$ cat src/rtl/vr_pkg.sv
// Shared types and sizing helpers for the valid/ready pipeline chain.
package vr_pkg;

   typedef struct packed {
      logic main_v;
      logic skid_v;
   } slice_state_t;

   function automatic int occ_width(input int stages, input int reg_ready);
      return $clog2(stages * (1 + reg_ready) + 1);
   endfunction

endpackage

$ cat src/rtl/vr_skid_slice.sv
// One valid/ready register slice: skid buffer (registered ready, cap 2) or forward register (comb ready, cap 1).
// Latency 1 cycle; REG_READY=1 drops up_ready when its skid entry is occupied, REG_READY=0 passes dn_ready through.
module vr_skid_slice
   import vr_pkg::*;
#(
   parameter int WIDTH     = 32,
   parameter int REG_READY = 1
) (
   input  logic             clk,
   input  logic             rst_n,
   input  logic             flush,
   input  logic [WIDTH-1:0] up_data,
   input  logic             up_valid,
   output logic             up_ready,
   output logic [WIDTH-1:0] dn_data,
   output logic             dn_valid,
   input  logic             dn_ready
);

   generate
      if (REG_READY != 0) begin : g_skid
         slice_state_t     st;
         slice_state_t     st_n;
         logic [WIDTH-1:0] main_d;
         logic [WIDTH-1:0] skid_d;
         logic             rdy_q;
         logic             in_fire;
         logic             out_fire;

         assign in_fire  = up_valid & rdy_q;
         assign out_fire = st.main_v & dn_ready;

         // in_fire never coincides with a full skid, since rdy_q mirrors ~skid_v
         always_comb begin
            st_n = st;
            if (out_fire) begin
               if (st.skid_v) begin
                  st_n.main_v = 1'b1;
                  st_n.skid_v = 1'b0;
               end else begin
                  st_n.main_v = in_fire;
               end
            end else if (in_fire) begin
               if (st.main_v) st_n.skid_v = 1'b1;
               else           st_n.main_v = 1'b1;
            end
            if (flush) st_n = '0;
         end

         always_ff @(posedge clk or negedge rst_n) begin
            if (!rst_n) begin
               st    <= '0;
               rdy_q <= 1'b0;
            end else begin
               st    <= st_n;
               rdy_q <= ~st_n.skid_v;
            end
         end

         always_ff @(posedge clk or negedge rst_n) begin
            if (!rst_n) begin
               main_d <= '0;
               skid_d <= '0;
            end else begin
               if (out_fire && st.skid_v)                  main_d <= skid_d;
               else if (in_fire && (!st.main_v || out_fire)) main_d <= up_data;
               if (in_fire && st.main_v && !out_fire)      skid_d <= up_data;
            end
         end

         assign up_ready = rdy_q;
         assign dn_data  = main_d;
         assign dn_valid = st.main_v;
      end else begin : g_fwd
         slice_state_t     st;
         logic [WIDTH-1:0] main_d;
         logic             in_fire;
         logic             out_fire;

         assign up_ready = dn_ready | ~st.main_v;
         assign in_fire  = up_valid & up_ready;
         assign out_fire = st.main_v & dn_ready;

         always_ff @(posedge clk or negedge rst_n) begin
            if (!rst_n) begin
               st <= '0;
            end else if (flush) begin
               st <= '0;
            end else if (in_fire) begin
               st.main_v <= 1'b1;
            end else if (out_fire) begin
               st.main_v <= 1'b0;
            end
         end

         always_ff @(posedge clk or negedge rst_n) begin
            if (!rst_n)       main_d <= '0;
            else if (in_fire) main_d <= up_data;
         end

         assign dn_data  = main_d;
         assign dn_valid = st.main_v;
      end
   endgenerate

endmodule

$ cat src/rtl/vr_pipe_chain.sv
// STAGES-deep valid/ready retiming chain with synchronous flush and a registered occupancy count.
// Latency STAGES cycles; backpressure ripples one slice per cycle (REG_READY=1) or combinationally (REG_READY=0).
module vr_pipe_chain
   import vr_pkg::*;
#(
   parameter  int WIDTH     = 32,
   parameter  int STAGES    = 2,
   parameter  int REG_READY = 1,
   localparam int OCC_W     = occ_width(STAGES, REG_READY)
) (
   input  logic             clk,
   input  logic             rst_n,
   input  logic             flush,
   input  logic [WIDTH-1:0] data_in,
   input  logic             valid_up_in,
   input  logic             ready_down_in,
   output logic [WIDTH-1:0] data_out,
   output logic             valid_down_out,
   output logic             ready_up_out,
   output logic [OCC_W-1:0] occupancy
);

   logic [WIDTH-1:0] stage_d [STAGES+1];
   logic [STAGES:0]  stage_v;
   logic [STAGES:0]  stage_r;
   logic             up_fire;
   logic             down_fire;

   assign stage_d[0]      = data_in;
   assign stage_v[0]      = valid_up_in;
   assign ready_up_out    = stage_r[0];
   assign data_out        = stage_d[STAGES];
   assign valid_down_out  = stage_v[STAGES];
   assign stage_r[STAGES] = ready_down_in;

   genvar i;
   generate
      for (i = 0; i < STAGES; i++) begin : g_stage
         vr_skid_slice #(
            .WIDTH     (WIDTH),
            .REG_READY (REG_READY)
         ) u_slice (
            .clk      (clk),
            .rst_n    (rst_n),
            .flush    (flush),
            .up_data  (stage_d[i]),
            .up_valid (stage_v[i]),
            .up_ready (stage_r[i]),
            .dn_data  (stage_d[i+1]),
            .dn_valid (stage_v[i+1]),
            .dn_ready (stage_r[i+1])
         );
      end
   endgenerate

   assign up_fire   = valid_up_in & ready_up_out;
   assign down_fire = valid_down_out & ready_down_in;

   // A flushed cycle discards the up-beat and empties the chain, so the count restarts at zero
   always_ff @(posedge clk or negedge rst_n) begin
      if (!rst_n) begin
         occupancy <= '0;
      end else if (flush) begin
         occupancy <= '0;
      end else if (up_fire && !down_fire) begin
         occupancy <= occupancy + OCC_W'(1);
      end else if (down_fire && !up_fire) begin
         occupancy <= occupancy - OCC_W'(1);
      end
   end

endmodule

$ cat config.mk
export PLATFORM = asap7
export DESIGN_NAME = vr_pipe_chain
export DESIGN_NICKNAME = d
export VERILOG_FILES = /design/src/rtl/vr_pkg.sv /design/src/rtl/vr_skid_slice.sv /design/src/rtl/vr_pipe_chain.sv
export SDC_FILE = /design/constraint.sdc
export NUM_CORES = 1
export LEC_CHECK = 0
export ABC_AREA = 1
export BUFFER_PORTS_ARGS = -buffer_cell BUFx2_ASAP7_75t_R
export CAP_MARGIN = 20
export CELL_PAD_IN_SITES_DETAIL_PLACEMENT = 0
export CELL_PAD_IN_SITES_GLOBAL_PLACEMENT = 1
export CORE_ASPECT_RATIO = 0.7
export CORE_MARGIN = 2
export CORE_UTILIZATION = 40
export CORNER = BC
export CTS_CLUSTER_SIZE = 12
export DETAILED_ROUTE_END_ITERATION = 10
export PLACE_DENSITY_LB_ADDON = 0.1
export SETUP_SLACK_MARGIN = 5.0
export SLEW_MARGIN = 40
export SYNTH_ARGS = -nofsm -noshare
export SYNTH_HDL_FRONTEND = slang
export SYNTH_HIERARCHICAL = 1
export SYNTH_MINIMUM_KEEP_SIZE = 0
export SYNTH_SLANG_ARGS = --single-unit
$ cat constraint.sdc
# times in ps, capacitances in fF
create_clock -name clk -period 190 [get_ports clk]
set_input_delay 28.5 -clock clk [delete_from_list [all_inputs] [get_ports clk]]
set_output_delay 28.5 -clock clk [all_outputs]
set_load 0.5 [all_outputs]
## Word level (Yosys, flattened, before mapping)

Index checks and enable logic that the tools add are counted.

- Flip-flop bits (word level): 137
- Input port bits: 37
- Output and inout bits: 37
- Logic and storage cells: 57

- Add/sub/neg operators: 2
- Multiplexer cells: 17
- Bitwise gates (word level): 5
- Reductions and logical operators: 22

Operators by type and width:

| kind | number |
|---|---|
| $mux W32 | 4 |
| $mux W2 | 6 |
| $logic_and A1 B1 Y1 | 10 |
| $mux W3 | 3 |
| $reduce_bool A3 Y1 | 3 |
| $logic_not A1 Y1 | 5 |
| $mux W1 | 4 |
| $reduce_bool A2 Y1 | 2 |
| $add A3 B1 Y3 const B | 1 |
| $and A1 B1 Y1 | 3 |
| $sub A3 B1 Y3 const B | 1 |
| $logic_or A1 B1 Y1 | 2 |
| $not A1 Y1 | 2 |

## Logic depth before layout (Yosys ltp)

Gate-level depths: netlist of the first run.

- Depth in word-level cells: 6
- Mapped depth: 7
- Depth with buffers taken out: 7

## Modules after synthesis

Netlist of the first run, hierarchy kept.

Modules (own cells, without submodules):

| module | instances | cells each | area each (um^2) | sequential area each (um^2) |
|---|---|---|---|---|
| vr_skid_slice | 2 | 401 | 54.136 | 25.398 |
| vr_pipe_chain | 1 | 32 | 4.141 | 1.137 |

## Worst setup path before layout of the first run

No wires, ideal clock.

- Kind: register to register
- Start point: reg g_stage[0].u_slice.g_skid.st, in the netlist g_stage[0].u_slice/dn_valid
- End point: reg g_stage[1].u_slice.g_skid.main_d[10]
- Setup time: 15.1 ps
- Data arrival time: 168.2 ps
- Required time: 174.9 ps
- Setup slack: 6.7 ps
- Cell stages (with the launch flop): 8
- Buffers on the path: 1
- Period minus slack after synthesis: 183.3 ps
- Cell sequence: DFFASRHQNx1 INVx3 INVx1 NOR2x1 AOI21x1 BUFx2 OAI21x1 OAI21x1

- Longest elaborated chain between the ends: 3

Ends and longest elaborated chain:

| what | line | text |
|---|---|---|
| start: declaration | vr_skid_slice.sv:22 | `slice_state_t st;` |
| start signal: assignment | vr_skid_slice.sv:55 | `st <= st_n;` |
| $and A1 B1 Y1 | vr_skid_slice.sv:30 | `assign in_fire = up_valid & rdy_q;` |
| $logic_and A1 B1 Y1 | vr_skid_slice.sv:66 | `else if (in_fire && (!st.main_v \|\| out_fire)) main_d <= up_data;` |
| $reduce_bool A2 Y1 (no source line) | - |  |
| end signal: assignment | vr_skid_slice.sv:65 | `if (out_fire && st.skid_v) main_d <= skid_d;` |
| end signal: assignment | vr_skid_slice.sv:66 |  |
| end: declaration | vr_skid_slice.sv:24 | `logic [WIDTH-1:0] main_d;` |

Every way passes these cells.
A chain may end at the register's enable or synchronous reset.

## Worst setup path after layout of the first run

- Start point: reg g_stage[0].u_slice.g_skid.st, in the netlist g_stage[0].u_slice/dn_valid
- End point: reg g_stage[1].u_slice.g_skid.main_d[7]

Same word-level chain as after synthesis.

==> results of run 1 <==
## stage by stage
stage          setup slack, ps  power (µW)  instances  instance area (µm²)  utilization, %
6_report                  11.8        3180       1201                  135            49.0
5_1_grt                   5.32        3300       1201                  135            49.0
4_1_cts                   9.22        3210       1201                  135            49.0
3_5_place_dp              11.9        2010       1130                  127            46.0
3_3_place_gp              15.8        2010       1130                  127            46.0
2_1_floorplan             6.71        1810        968                  118               -
## final timing paths
kind | slack [ps] | startpoint | cells after the start | to
worst max-delay path | 12 | g_stage[0].u_slice/dn_valid$_DFFE_PN0P_ | 7 | g_stage[1].u_slice/dn_data[7]$_DFFE_PN0P_
worst min-delay path | 2 | data_in[30] | 6 | g_stage[0].u_slice/dn_data[30]$_DFFE_PN0P_
worst max register to register | 12 | g_stage[0].u_slice/dn_valid$_DFFE_PN0P_ | 7 | g_stage[1].u_slice/dn_data[7]$_DFFE_PN0P_
worst min register to register | 44 | g_stage[1].u_slice/dn_data[11]$_DFFE_PN0P_ | 3 | g_stage[1].u_slice/dn_data[11]$_DFFE_PN0P_
max in group asynchronous | 148 | rst_n | 4 | g_stage[0].u_slice/g_skid.skid_d[2]$_DFFE_PN0P_
min in group asynchronous | 7 | rst_n | 4 | g_stage[1].u_slice/g_skid.skid_d[21]$_DFFE_PN0P_
## state kept, by name, summed over array words and instances (netlist names)
signal and cells:
g_stage.u_slice/g_skid.st 2, occupancy 3, g_stage.u_slice/g_skid.skid_d 64, g_stage.u_slice/dn_valid 2, g_stage.u_slice/dn_data 64, g_stage.u_slice/up_ready 2
## cells by family (layout without fill, tap and decap cells)
kind of cell | Yosys count | after routing | synth area share [%]
DFF | 137 | 137 | 46.2
xor gates and xnor gates | 1 | 1 | 0.143
buffers and inverters | 264 | 395 | 12.3
AOI/OAI and AO/OA | 335 | 335 | 33.1
other | 3 | 137 | 0.117
and+or+nand+nor | 94 | 94 | 8.11
## power by group
part | switching (µW) | internal [µW] | leakage [µW]
combinational | 546 | 315 | 0.0381
sequential | 56.8 | 1080 | 0.0150
clock | 438 | 743 | 0.00497
## routing by layer
layer / up-vias / global-route usage (%)
M1: 2953 / -
M2: 4113 / 18.6
M3: 310 / 10.3
M4: 53 / 1.93
M5: 0 / 1.57
M6: 0 / 0
M7: - / 0
## worst max-delay path, delay by kind of cell (launching register included)
family	cells	cell delay, ps
flops	1	48
compound gates	3	45
buf+inv	3	42
simple gates	1	18
## cell usage after synthesis (all sizes together)
cell	number	area, µm²
TIEHI	3	0.131
BUF	50	4.34
AOI21	6	0.700
NOR2	76	6.88
AND2	2	0.233
AO21	64	5.60
NAND3	1	0.160
INV	214	9.52
DFFASRHQN	137	51.9
OAI21	265	30.9
XNOR2	1	0.160
NAND2	12	1.46
AND3	3	0.379
## timing repair
action                                  CTS  global route
resized for setup                         0             1
endpoints found under the hold margin   104             0
setup buffers                             1             0
hold buffers                             39             0
gates cloned                              0             0
endpoints found under the setup margin    1            15
## layout make-up
type,instances,area [µm²]
Clock buffer,27,5.09
Clock inverter,4,0.321
Fill cell,1537,140
Inverter,214,9.54
Multi-Input combinational cell,430,46.5
Sequential cell,137,51.9
Tap cell,102,2.97
Tie cell,137,5.99
Timing Repair Buffer,150,12.6
==> metrics.yaml, run 1 <==
routedLengthm2_mm: 1.14
grt_pass1_wl_mm: 3.66
totalWireLength_mm: 2.27
yosysSeqAreaShare_pct: 46.2
grt_pass1_vias: 6511
dieArea_um2: 433
end_kind: "flip-flop"
path_class: "flip-flop to flip-flop"
final_cell_mix: "OAI21x1, INVx1, DFFASRHQNx1, TIEHIx1, BUFx2"
drive_gt1_share_pct: 18.6
crit_arrival_ps: 224
cts_buffer_depth: 2
area_growth_pct: 20.0
wl_m4_um: 161
cts_buffers: 17
drtIter0Drc: 212
antenna_left: 0
h-tree-depth: 4
setup-tns-final_ps: 0
antenna_cells: 0
dp_hpwl_mm: 1.72
min_period_ps: 178
cts_sinks: 137
path_clk_slew_ps: 13
skew_ps: 3.98
power_leakage_uw: 0.0581
vias_per_cell: 6.19
grt_max_degree: 52
routed.top_layer: "M5"
whs_ps: 2.24
wl_per_cell_um: 1.89
grt-ovfl-total: 0
core_um2: 275
finalWeightedCongestion: 0.534
crit_path_max_incr_delay_ps: 48
min_path_type: "primary input to flip-flop"
die_w_um: 24.0
synth_seq_cells: 137
finalHoldViolCount: 0
synth_cells: 834
route.detailed.drc: 0
fin_crit_sh_pct: 93.8
clock_latency_ps: 63
rsz0062_at_grt: "no"
die_h_um: 18.0
syn_area_per_cell_um2: 0.135
peakVddDrop_uv: 6570
status: "completed"
final_common_cell: "OAI21x1"
start_kind: "flip-flop"
cts_root_buf: "BUFx4"
worstPathCellList: "INVx3 > INVx1 > NOR2x1 > AOI21x1 > BUFx6f > OAI21x1 > OAI21x1"
max_freq_mhz: 5610
relSlewSlack_pct: 70.9
required_ps: 236
m3_length_um: 910
ioPinCount: 74
synth_area_um2: 112
dr.pass1.iters: 3
p_per_area_mw_per_mm2: 23600
start_util_pct: 40.9
maxSlewViolCount: 0
ys.warnings.count: 34
setup_viol_count_final: 0
num-nets-final: 1124
port_buffers: 73
crit_slowest_cell: "DFFASRHQNx1"
tightest_slew_ps: 93.1
cts_tree: "built"
path_common_cell: "OAI21x1"
row_count: 51
ys_types: 23
cp_max_fo: 14
grt_usage_pct: 6.55
vias: 7429
max_cap_violations: 0
Note: power is estimated with default switching activity, not from simulation.
==> inputs of run 2 (changes only) <==
--- a/config.mk
+++ b/config.mk
@@ -12,7 +12,7 @@
 export CELL_PAD_IN_SITES_GLOBAL_PLACEMENT = 1
 export CORE_ASPECT_RATIO = 0.7
 export CORE_MARGIN = 2
-export CORE_UTILIZATION = 40
+export CORE_UTILIZATION = 25
 export CORNER = BC
 export CTS_CLUSTER_SIZE = 12
 export DETAILED_ROUTE_END_ITERATION = 10
@@ -21,6 +21,4 @@
 export SLEW_MARGIN = 40
 export SYNTH_ARGS = -nofsm -noshare
 export SYNTH_HDL_FRONTEND = slang
-export SYNTH_HIERARCHICAL = 1
-export SYNTH_MINIMUM_KEEP_SIZE = 0
 export SYNTH_SLANG_ARGS = --single-unit
==> run 2 against run 1 <==
Against the previous run: critical path type unchanged; sequential share of layout area increased by 1.3 points; global-route usage is 1.8 points lower; clock power is 31% higher.
==> metrics.yaml, run 2 <==
status: "completed"  # unchanged
area_growth_pct: 32.7  # was 20.0%
synth_seq_cells: 137  # unchanged
clock_latency_ps: 59  # was 63 ps
nFillCells: 1924  # was 1537
synth_adder_area_share_pct: 0.133  # was 0%
p_per_area_mw_per_mm2: 27800  # was 23600 mW/mm²
row_count: 60  # was 51
dr.pass1.iters: 3  # unchanged
crit_buf_inv: 2  # was 3
multi_input_area_um2: 41.3  # was 46.5 µm²
finalHoldViolCount: 0  # unchanged
ioPinCount: 74  # unchanged
crit_path_max_incr_delay_ps: 48  # about the same
finalWeightedCongestion: 0.513  # was 0.534
regToRegSetupSlack_ps: 5  # was 12 ps
drive_gt1_share_pct: 36.5  # was 18.6%
final_cell_mix: "BUFx2, DFFASRHQNx1, TIEHIx1"  # was OAI21x1, INVx1, DFFASRHQNx1, TIEHIx1, BUFx2
required_ps: 233  # was 236 ps
cts_sinks: 137  # unchanged
antenna_cells: 0  # unchanged
max_freq_mhz: 5410  # was 5610 MHz
yosysSeqAreaShare_pct: 52.7  # was 46.2%
path_clk_slew_ps: 10  # was 13 ps
cts_root_buf: "BUFx8"  # was BUFx4
grt-ovfl-total: 0  # unchanged
cts_tree: "built"  # unchanged
crit_slowest_cell: "DFFASRHQNx1"  # unchanged
ys.warnings.count: 1  # was 34
dp_cells: 1004  # was 1130
final_core_util_pct: 34.1  # was 49.0%
syn_area_per_cell_um2: 0.145  # was 0.135 µm²
port_buffers: 73  # unchanged
path_class: "flip-flop to flip-flop"  # unchanged
regArea_um2: 51.9  # unchanged
start_kind: "flip-flop"  # unchanged
cts_buffers: 17  # unchanged
die_w_um: 27.7  # was 24.0 µm
num-nets-final: 1025  # was 1124
worstPathCellList: "INVx3 > NAND2x2 > OA21x2 > NOR2x2 > BUFx6f > NOR2x1 > AO21x2"  # was INVx3 > INVx1 > NOR2x1 > AOI21x1 > BUFx6f > OAI21x1 > OAI21x1
wl_per_cell_um: 2.07  # was 1.89 µm
synth_comb_area_leader: "compound AO/OA/AOI/OAI gates"  # unchanged
async_flop_share_pct: 100  # unchanged
synth_common_cells: "DFFASRHQNx1, NOR2x1, AO21x1, INVx1, NAND2x1"  # was OAI21x1, INVx1, DFFASRHQNx1, NOR2x1, AO21x1
start_util_pct: 25.7  # was 40.9%
synth_xor_area_share_pct: 0.326  # was 0.143%
reg2regPathDepth: 7  # unchanged
antenna_left: 0  # unchanged
peakVddDrop_uv: 6660  # was 6570 µV
yosys.area.top_type_share_pct: 52.7  # was 46.2%
grt_usage_pct: 4.74  # was 6.55%
route.detailed.drc: 0  # unchanged
fin_crit_sh_pct: 97.3  # was 93.8%
final_common_cell: "BUFx2"  # was OAI21x1
dieArea_um2: 571  # was 433 µm²
totalWireLength_mm: 2.32  # was 2.27 mm
grt_pass1_vias: 5724  # was 6511
tightest_slew_ps: 64.5  # was 93.1 ps
vias_per_cell: 5.91  # was 6.19
skew_ps: 4.65  # was 3.98 ps
grt_max_degree: 65  # was 52
maxSlewViolCount: 0  # unchanged
r2r_start: "g_stage[1].u_slice.dn_valid$_DFFE_PN0P_"  # was g_stage[0].u_slice/dn_valid$_DFFE_PN0P_
cp_max_fo: 7  # was 14
core_um2: 383  # was 275 µm²
ys_types: 24  # was 23
die_h_um: 20.6  # was 18.0 µm
rr_endpoint: "g_stage[1].u_slice.dn_data[0]$_DFFE_PN0P_"  # was g_stage[1].u_slice/dn_data[7]$_DFFE_PN0P_
synth_cells: 681  # was 834
path_delay_family: "flip-flops"  # unchanged
synth_area_um2: 98.5  # was 112 µm²
dp_hpwl_mm: 1.59  # was 1.72 mm
synth_compound_area_share_pct: 19.9  # was 33.1%
power_leakage_uw: 0.0684  # was 0.0581 µW
min_path_type: "primary input to asynchronous set/reset pin"  # was primary input to flip-flop
synthFlopType: "DFFASRHQNx1"  # unchanged
yosys.area_share.simple_pct: 19.6  # was 8.11%
vias: 6618  # was 7429
rsz0062_at_grt: "yes"  # was no
max_cap_violations: 0  # unchanged
crit_arrival_ps: 228  # was 224 ps
synth.area.top_cells: "DFFASRHQNx1, NOR2x1, AO21x1"  # was DFFASRHQNx1, OAI21x1, INVx1
drtIter0Drc: 108  # was 212
relSlewSlack_pct: 79.9  # was 70.9%
min_period_ps: 185  # was 178 ps
setup_viol_count_final: 0  # unchanged
yosysMostFrequentCell: "DFFASRHQNx1"  # was OAI21x1
grt_pass1_wl_mm: 3.36  # was 3.66 mm
h-tree-depth: 4  # unchanged
cts_buffer_depth: 2  # unchanged
final_cells: 1120  # was 1201
yosysTopAreaCell: "DFFASRHQNx1"  # unchanged
end_kind: "flip-flop"  # unchanged
## run 2: cell types whose count changed after synthesis, moves of 28 or more
cell / previous run / this run
AO21x1: 64 / 102
AO21x2: 0 / 28
INVx1: 207 / 78
NAND2x1: 5 / 70
NOR2x1: 72 / 132
OA21x2: 0 / 65
OAI21x1: 265 / 4
## run 2: power breakdown
part           total, µW  switching [µW]  internal [µW]
clock network       1550             504           1040
registers           1330             167           1160
logic                758             332            426
total               3630            1000           2630
## run 2: layout make-up
cell class | count | share of cell area [%]
repair buffers | 189 | 12.9
well taps | 120 | 2.68
clock buffers | 27 | 5.35
tie cells | 137 | 4.59
clock inverters | 4 | 0.246
multi-input cells | 424 | 31.6
flip-flops and latches | 137 | 39.8
inverters | 82 | 2.83
## run 2: through the flow
stage / TNS (ps) / power (µW) / worst slack, ps / hold slack [ps] / area (µm²)
floorplan: 0 / 1830 / 12.8 / 11.6 / 104
global placement: 0 / 2030 / 9.26 / 32.8 / 114
detailed placement: 0 / 2030 / 9.06 / 32.5 / 114
CTS: 0 / 3620 / 5.02 / 0.752 / 126
global route: -1.66 / 3760 / -0.494 / 1.46 / 131
finish: 0 / 3630 / 5.07 / 1.74 / 131
## run 2: repair_timing
action | CTS | global route
gates resized for setup | 0 | 60
setup endpoints to repair | 0 | 53
hold buffers | 68 | 0
hold endpoints to repair | 81 | 0
setup buffers | 0 | 8
## run 2: layer usage
layer | routed length (µm) | vias to the layer above | track usage, %
M7 | 0 | - | 0
M6 | 0 | 0 | 0
M5 | 76 | 0 | 1.53
M4 | 98 | 64 | 1.64
M3 | 920 | 172 | 7.30
M2 | 1220 | 3762 | 13.1
M1 | - | 2620 | -
## run 2: worst max-delay path by stage
stage | startpoint | endpoint | slack (ps) | cells past startpoint
5_1_grt | g_stage[1].u_slice.dn_valid$_DFFE_PN0P_ | g_stage[1].u_slice.dn_data[20]$_DFFE_PN0P_ | -0.5 | 7
2_1_floorplan | g_stage[0].u_slice.dn_valid$_DFFE_PN0P_ | g_stage[0].u_slice.dn_data[13]$_DFFE_PN0P_ | 13 | 7
3_5_place_dp | g_stage[1].u_slice.dn_valid$_DFFE_PN0P_ | g_stage[1].u_slice.dn_data[4]$_DFFE_PN0P_ | 9 | 7
3_3_place_gp | g_stage[1].u_slice.up_ready$_DFF_PN0_ | g_stage[0].u_slice.dn_data[23]$_DFFE_PN0P_ | 9 | 7
4_1_cts | g_stage[1].u_slice.dn_valid$_DFFE_PN0P_ | g_stage[1].u_slice.dn_data[1]$_DFFE_PN0P_ | 5 | 7
6_report | g_stage[1].u_slice.dn_valid$_DFFE_PN0P_ | g_stage[1].u_slice.dn_data[0]$_DFFE_PN0P_ | 5 | 7
## run 2: kinds of logic after synthesis
family,count (synthesis)
other cells,1
compound gates,205
fa+ha+maj,1
xor+xnor,2
simple gates,215
flops,137
buf+inv,120
## run 2: worst register-to-register path: cells and delay by family, from the launching register on
| family | cells | stage delay, ps |
|---|---|---|
| flip-flops | 1 | 48 |
| AND/OR/NAND/NOR | 3 | 44 |
| AO/OA/AOI/OAI | 2 | 38 |
| buffers and inverters | 2 | 38 |
==> inputs of run 3 (changes only) <==
--- a/config.mk
+++ b/config.mk
@@ -5,18 +5,18 @@
 export SDC_FILE = /design/constraint.sdc
 export NUM_CORES = 1
 export LEC_CHECK = 0
-export ABC_AREA = 1
+export ABC_AREA = 0
 export BUFFER_PORTS_ARGS = -buffer_cell BUFx2_ASAP7_75t_R
 export CAP_MARGIN = 20
 export CELL_PAD_IN_SITES_DETAIL_PLACEMENT = 0
 export CELL_PAD_IN_SITES_GLOBAL_PLACEMENT = 1
 export CORE_ASPECT_RATIO = 0.7
-export CORE_MARGIN = 2
+export CORE_MARGIN = 1
 export CORE_UTILIZATION = 25
 export CORNER = BC
 export CTS_CLUSTER_SIZE = 12
 export DETAILED_ROUTE_END_ITERATION = 10
-export PLACE_DENSITY_LB_ADDON = 0.1
+export PLACE_DENSITY = 0.5
 export SETUP_SLACK_MARGIN = 5.0
 export SLEW_MARGIN = 40
 export SYNTH_ARGS = -nofsm -noshare
==> run 3 against run 2 <==
Against the previous run: routed wire length down 2.0%; clock power about the same; non-clock buffer count down 15; register-to-register slack better by 4 ps; global-route usage up 1.0 points; combinational power about the same; die area down 14%; sequential power up 14%; first-iteration DRC count up 27%; setup slack better by 3.5 ps; final area down 3.0%; highest routed layer unchanged.
==> metrics.yaml, run 3 <==
synthFlopType: "DFFASRHQNx1"  # unchanged
start_kind: "flip-flop"  # unchanged
min_path_type: "primary input to flip-flop"  # was primary input to asynchronous set/reset pin
path_class: "flip-flop to flip-flop"  # unchanged
setup-tns-final_ps: 0  # unchanged
detailedPlace.worstSlack_ps: 14.9  # was 9.06 ps
ys_types: 32  # was 24
min_path_cells: 4
async_flop_share_pct: 100  # unchanged
p_per_area_mw_per_mm2: 30000  # was 27800 mW/mm²
cts_tree: "built"  # unchanged
grt-ovfl-total: 0  # unchanged
port_buffers: 73  # unchanged
drive_gt1_share_pct: 30.1  # was 36.5%
num-nets-final: 975  # was 1025
die_h_um: 18.8  # was 20.6 µm
final_cell_mix: "BUFx2, DFFASRHQNx1, TIEHIx1"  # unchanged
yosysTopAreaCell: "DFFASRHQNx1"  # unchanged
synth.area.top_cells: "DFFASRHQNx1, AOI21x1, NOR2x1"  # was DFFASRHQNx1, NOR2x1, AO21x1
grt_pass1_wl_mm: 3.56  # was 3.36 mm
synth_area_um2: 101  # was 98.5 µm²
cts_buffers: 17  # unchanged
drtIter0Drc: 137  # was 108
wl_m4_um: 122  # was 98 µm
max_freq_mhz: 5510  # was 5410 MHz
route.detailed.drc: 0  # unchanged
crit_path_max_incr_delay_ps: 46  # was 48 ps
grt_usage_pct: 5.78  # was 4.74%
setup_viol_count_final: 0  # unchanged
end_kind: "flip-flop"  # unchanged
design_area_um2: 127  # was 131 µm²
grt_max_degree: 55  # was 65
max_cap_violations: 0  # unchanged
vias: 6772  # was 6618
totalWireLength_mm: 2.27  # was 2.32 mm
final_core_util_pct: 31.6  # was 34.1%
cts_buffer_depth: 2  # unchanged
cts_root_buf: "BUFx8"  # unchanged
antenna_cells: 0  # unchanged
final_common_cell: "BUFx2"  # unchanged
area_growth_pct: 25.2  # was 32.7%
cp_max_fo: 29  # was 7
path_clk_slew_ps: 11  # was 10 ps
core_um2: 401  # was 383 µm²
die_w_um: 26.0  # was 27.7 µm
crit_arrival_ps: 224  # was 228 ps
row_count: 62  # was 60
crit_slowest_cell: "DFFASRHQNx1"  # unchanged
yosysSeqAreaShare_pct: 51.3  # was 52.7%
peakVddDrop_uv: 7600  # was 6660 µV
power_leakage_uw: 0.0659  # was 0.0684 µW
syn_area_per_cell_um2: 0.153  # was 0.145 µm²
finalHoldViolCount: 0  # unchanged
cts_sinks: 137  # unchanged
reg2regPathDepth: 6  # was 7
dieArea_um2: 490  # was 571 µm²
yosys.area.top_type_share_pct: 51.3  # was 52.7%
synth_cells: 662  # was 681
required_ps: 233  # about the same
worstPathCellList: "BUFx3 > NOR2x1 > OA22x2 > BUFx6f > NOR2x1 > AO21x1"  # was INVx3 > NAND2x2 > OA21x2 > NOR2x2 > BUFx6f > NOR2x1 > AO21x2
vias_per_cell: 6.30  # was 5.91
start_util_pct: 25.2  # was 25.7%
synth_common_cells: "DFFASRHQNx1, AOI21x1, NOR2x1, AO21x1, INVx1"  # was DFFASRHQNx1, NOR2x1, AO21x1, INVx1, NAND2x1
whs_ps: 8.33  # was 1.74 ps
m3_length_um: 907  # was 920 µm
tightest_slew_ps: 80.2  # was 64.5 ps
maxSlewViolCount: 0  # unchanged
yosysMostFrequentCell: "DFFASRHQNx1"  # unchanged
relSlewSlack_pct: 74.9  # was 79.9%
h-tree-depth: 4  # unchanged
dr.pass1.iters: 3  # unchanged
routedLengthm2_mm: 1.19  # was 1.22 mm
grt_pass1_vias: 6179  # was 5724
path_common_cell: "NOR2x1"
antenna_left: 0  # unchanged
rsz0062_at_grt: "yes"  # unchanged
ys.warnings.count: 1  # unchanged
synth_seq_cells: 137  # unchanged
fin_crit_sh_pct: 95.5  # was 97.3%
status: "completed"  # unchanged
ioPinCount: 74  # unchanged
wl_per_cell_um: 2.12  # was 2.07 µm
clock_latency_ps: 59  # about the same
dp_hpwl_mm: 1.55  # was 1.59 mm
min_period_ps: 181  # was 185 ps
place_area_um2: 114  # about the same
finalWeightedCongestion: 0.553  # was 0.513
finalWorstSetupSlack_ps: 8.61  # was 5.07 ps
skew_ps: 4.46  # was 4.65 ps
-- run 3: repair_timing --
item	4_1_cts	5_1_grt
gates resized for setup	0	1
setup endpoints to repair	2	2
setup buffers	2	1
endpoints found under the hold margin	55	0
hold buffers	69	0
-- run 3: layout make-up --
class                   instances  area, µm²
clock buffers                  21       6.24
clock inverters                11       1.18
fillers                      1903        275
inverters                      42       1.90
multi-input cells             429       41.6
flip-flops and latches        137       51.9
well taps                     124       3.62
tie cells                     137       5.99
repair buffers                174       14.2
-- run 3: worst paths after layout --
| kind | start | to | slack, ps |
|---|---|---|---|
| min in group asynchronous | rst_n | g_stage[1].u_slice.dn_data[27]$_DFFE_PN0P_ | 10 |
| max | g_stage[1].u_slice.up_ready$_DFF_PN0_ | g_stage[1].u_slice.dn_data[29]$_DFFE_PN0P_ | 9 |
| min | data_in[22] | g_stage[0].u_slice.g_skid.skid_d[22]$_DFFE_PN0P_ | 8 |
| max in group asynchronous | rst_n | g_stage[0].u_slice.dn_data[10]$_DFFE_PN0P_ | 143 |
| min reg2reg | g_stage[0].u_slice.dn_data[8]$_DFFE_PN0P_ | g_stage[1].u_slice.g_skid.skid_d[8]$_DFFE_PN0P_ | 43 |
| max reg2reg | g_stage[1].u_slice.up_ready$_DFF_PN0_ | g_stage[1].u_slice.dn_data[29]$_DFFE_PN0P_ | 9 |
-- run 3: report_power, final --
part	internal, µW	switching, µW	total [µW]
registers	1320	200	1520
logic	417	341	758
clock network	977	549	1530
-- run 3: cells by family after synthesis --
family / synth area share, %
other: 0.0432
xor gates and xnor gates: 0.159
AOI/OAI and AO/OA: 18.4
DFF: 51.3
buffers and inverters: 7.49
and+or+nand+nor: 22.6
-- run 3: per-layer routing --
metal	part of all wire [%]	vias to the layer above	track usage [%]
M7	0	-	0
M6	0	0	0
M5	2.2	0	1.34
M3	40	236	8.98
M2	53	3862	16.7
M4	5.4	56	1.83
M1	-	2618	-
-- run 3: per-stage QoR --
stage	std cells	total power (µW)
after floorplan	798	2060
after global placement	971	2270
after detailed placement	971	2270
after CTS	1074	3840
after global routing	1075	3930
final	1075	3800
-- run 3: worst max-delay path: cells and delay by family, from the launching register on --
family / cells / cell delay [ps]
flops: 1 / 46
buf+inv: 2 / 40
compound gates: 2 / 39
simple gates: 2 / 26
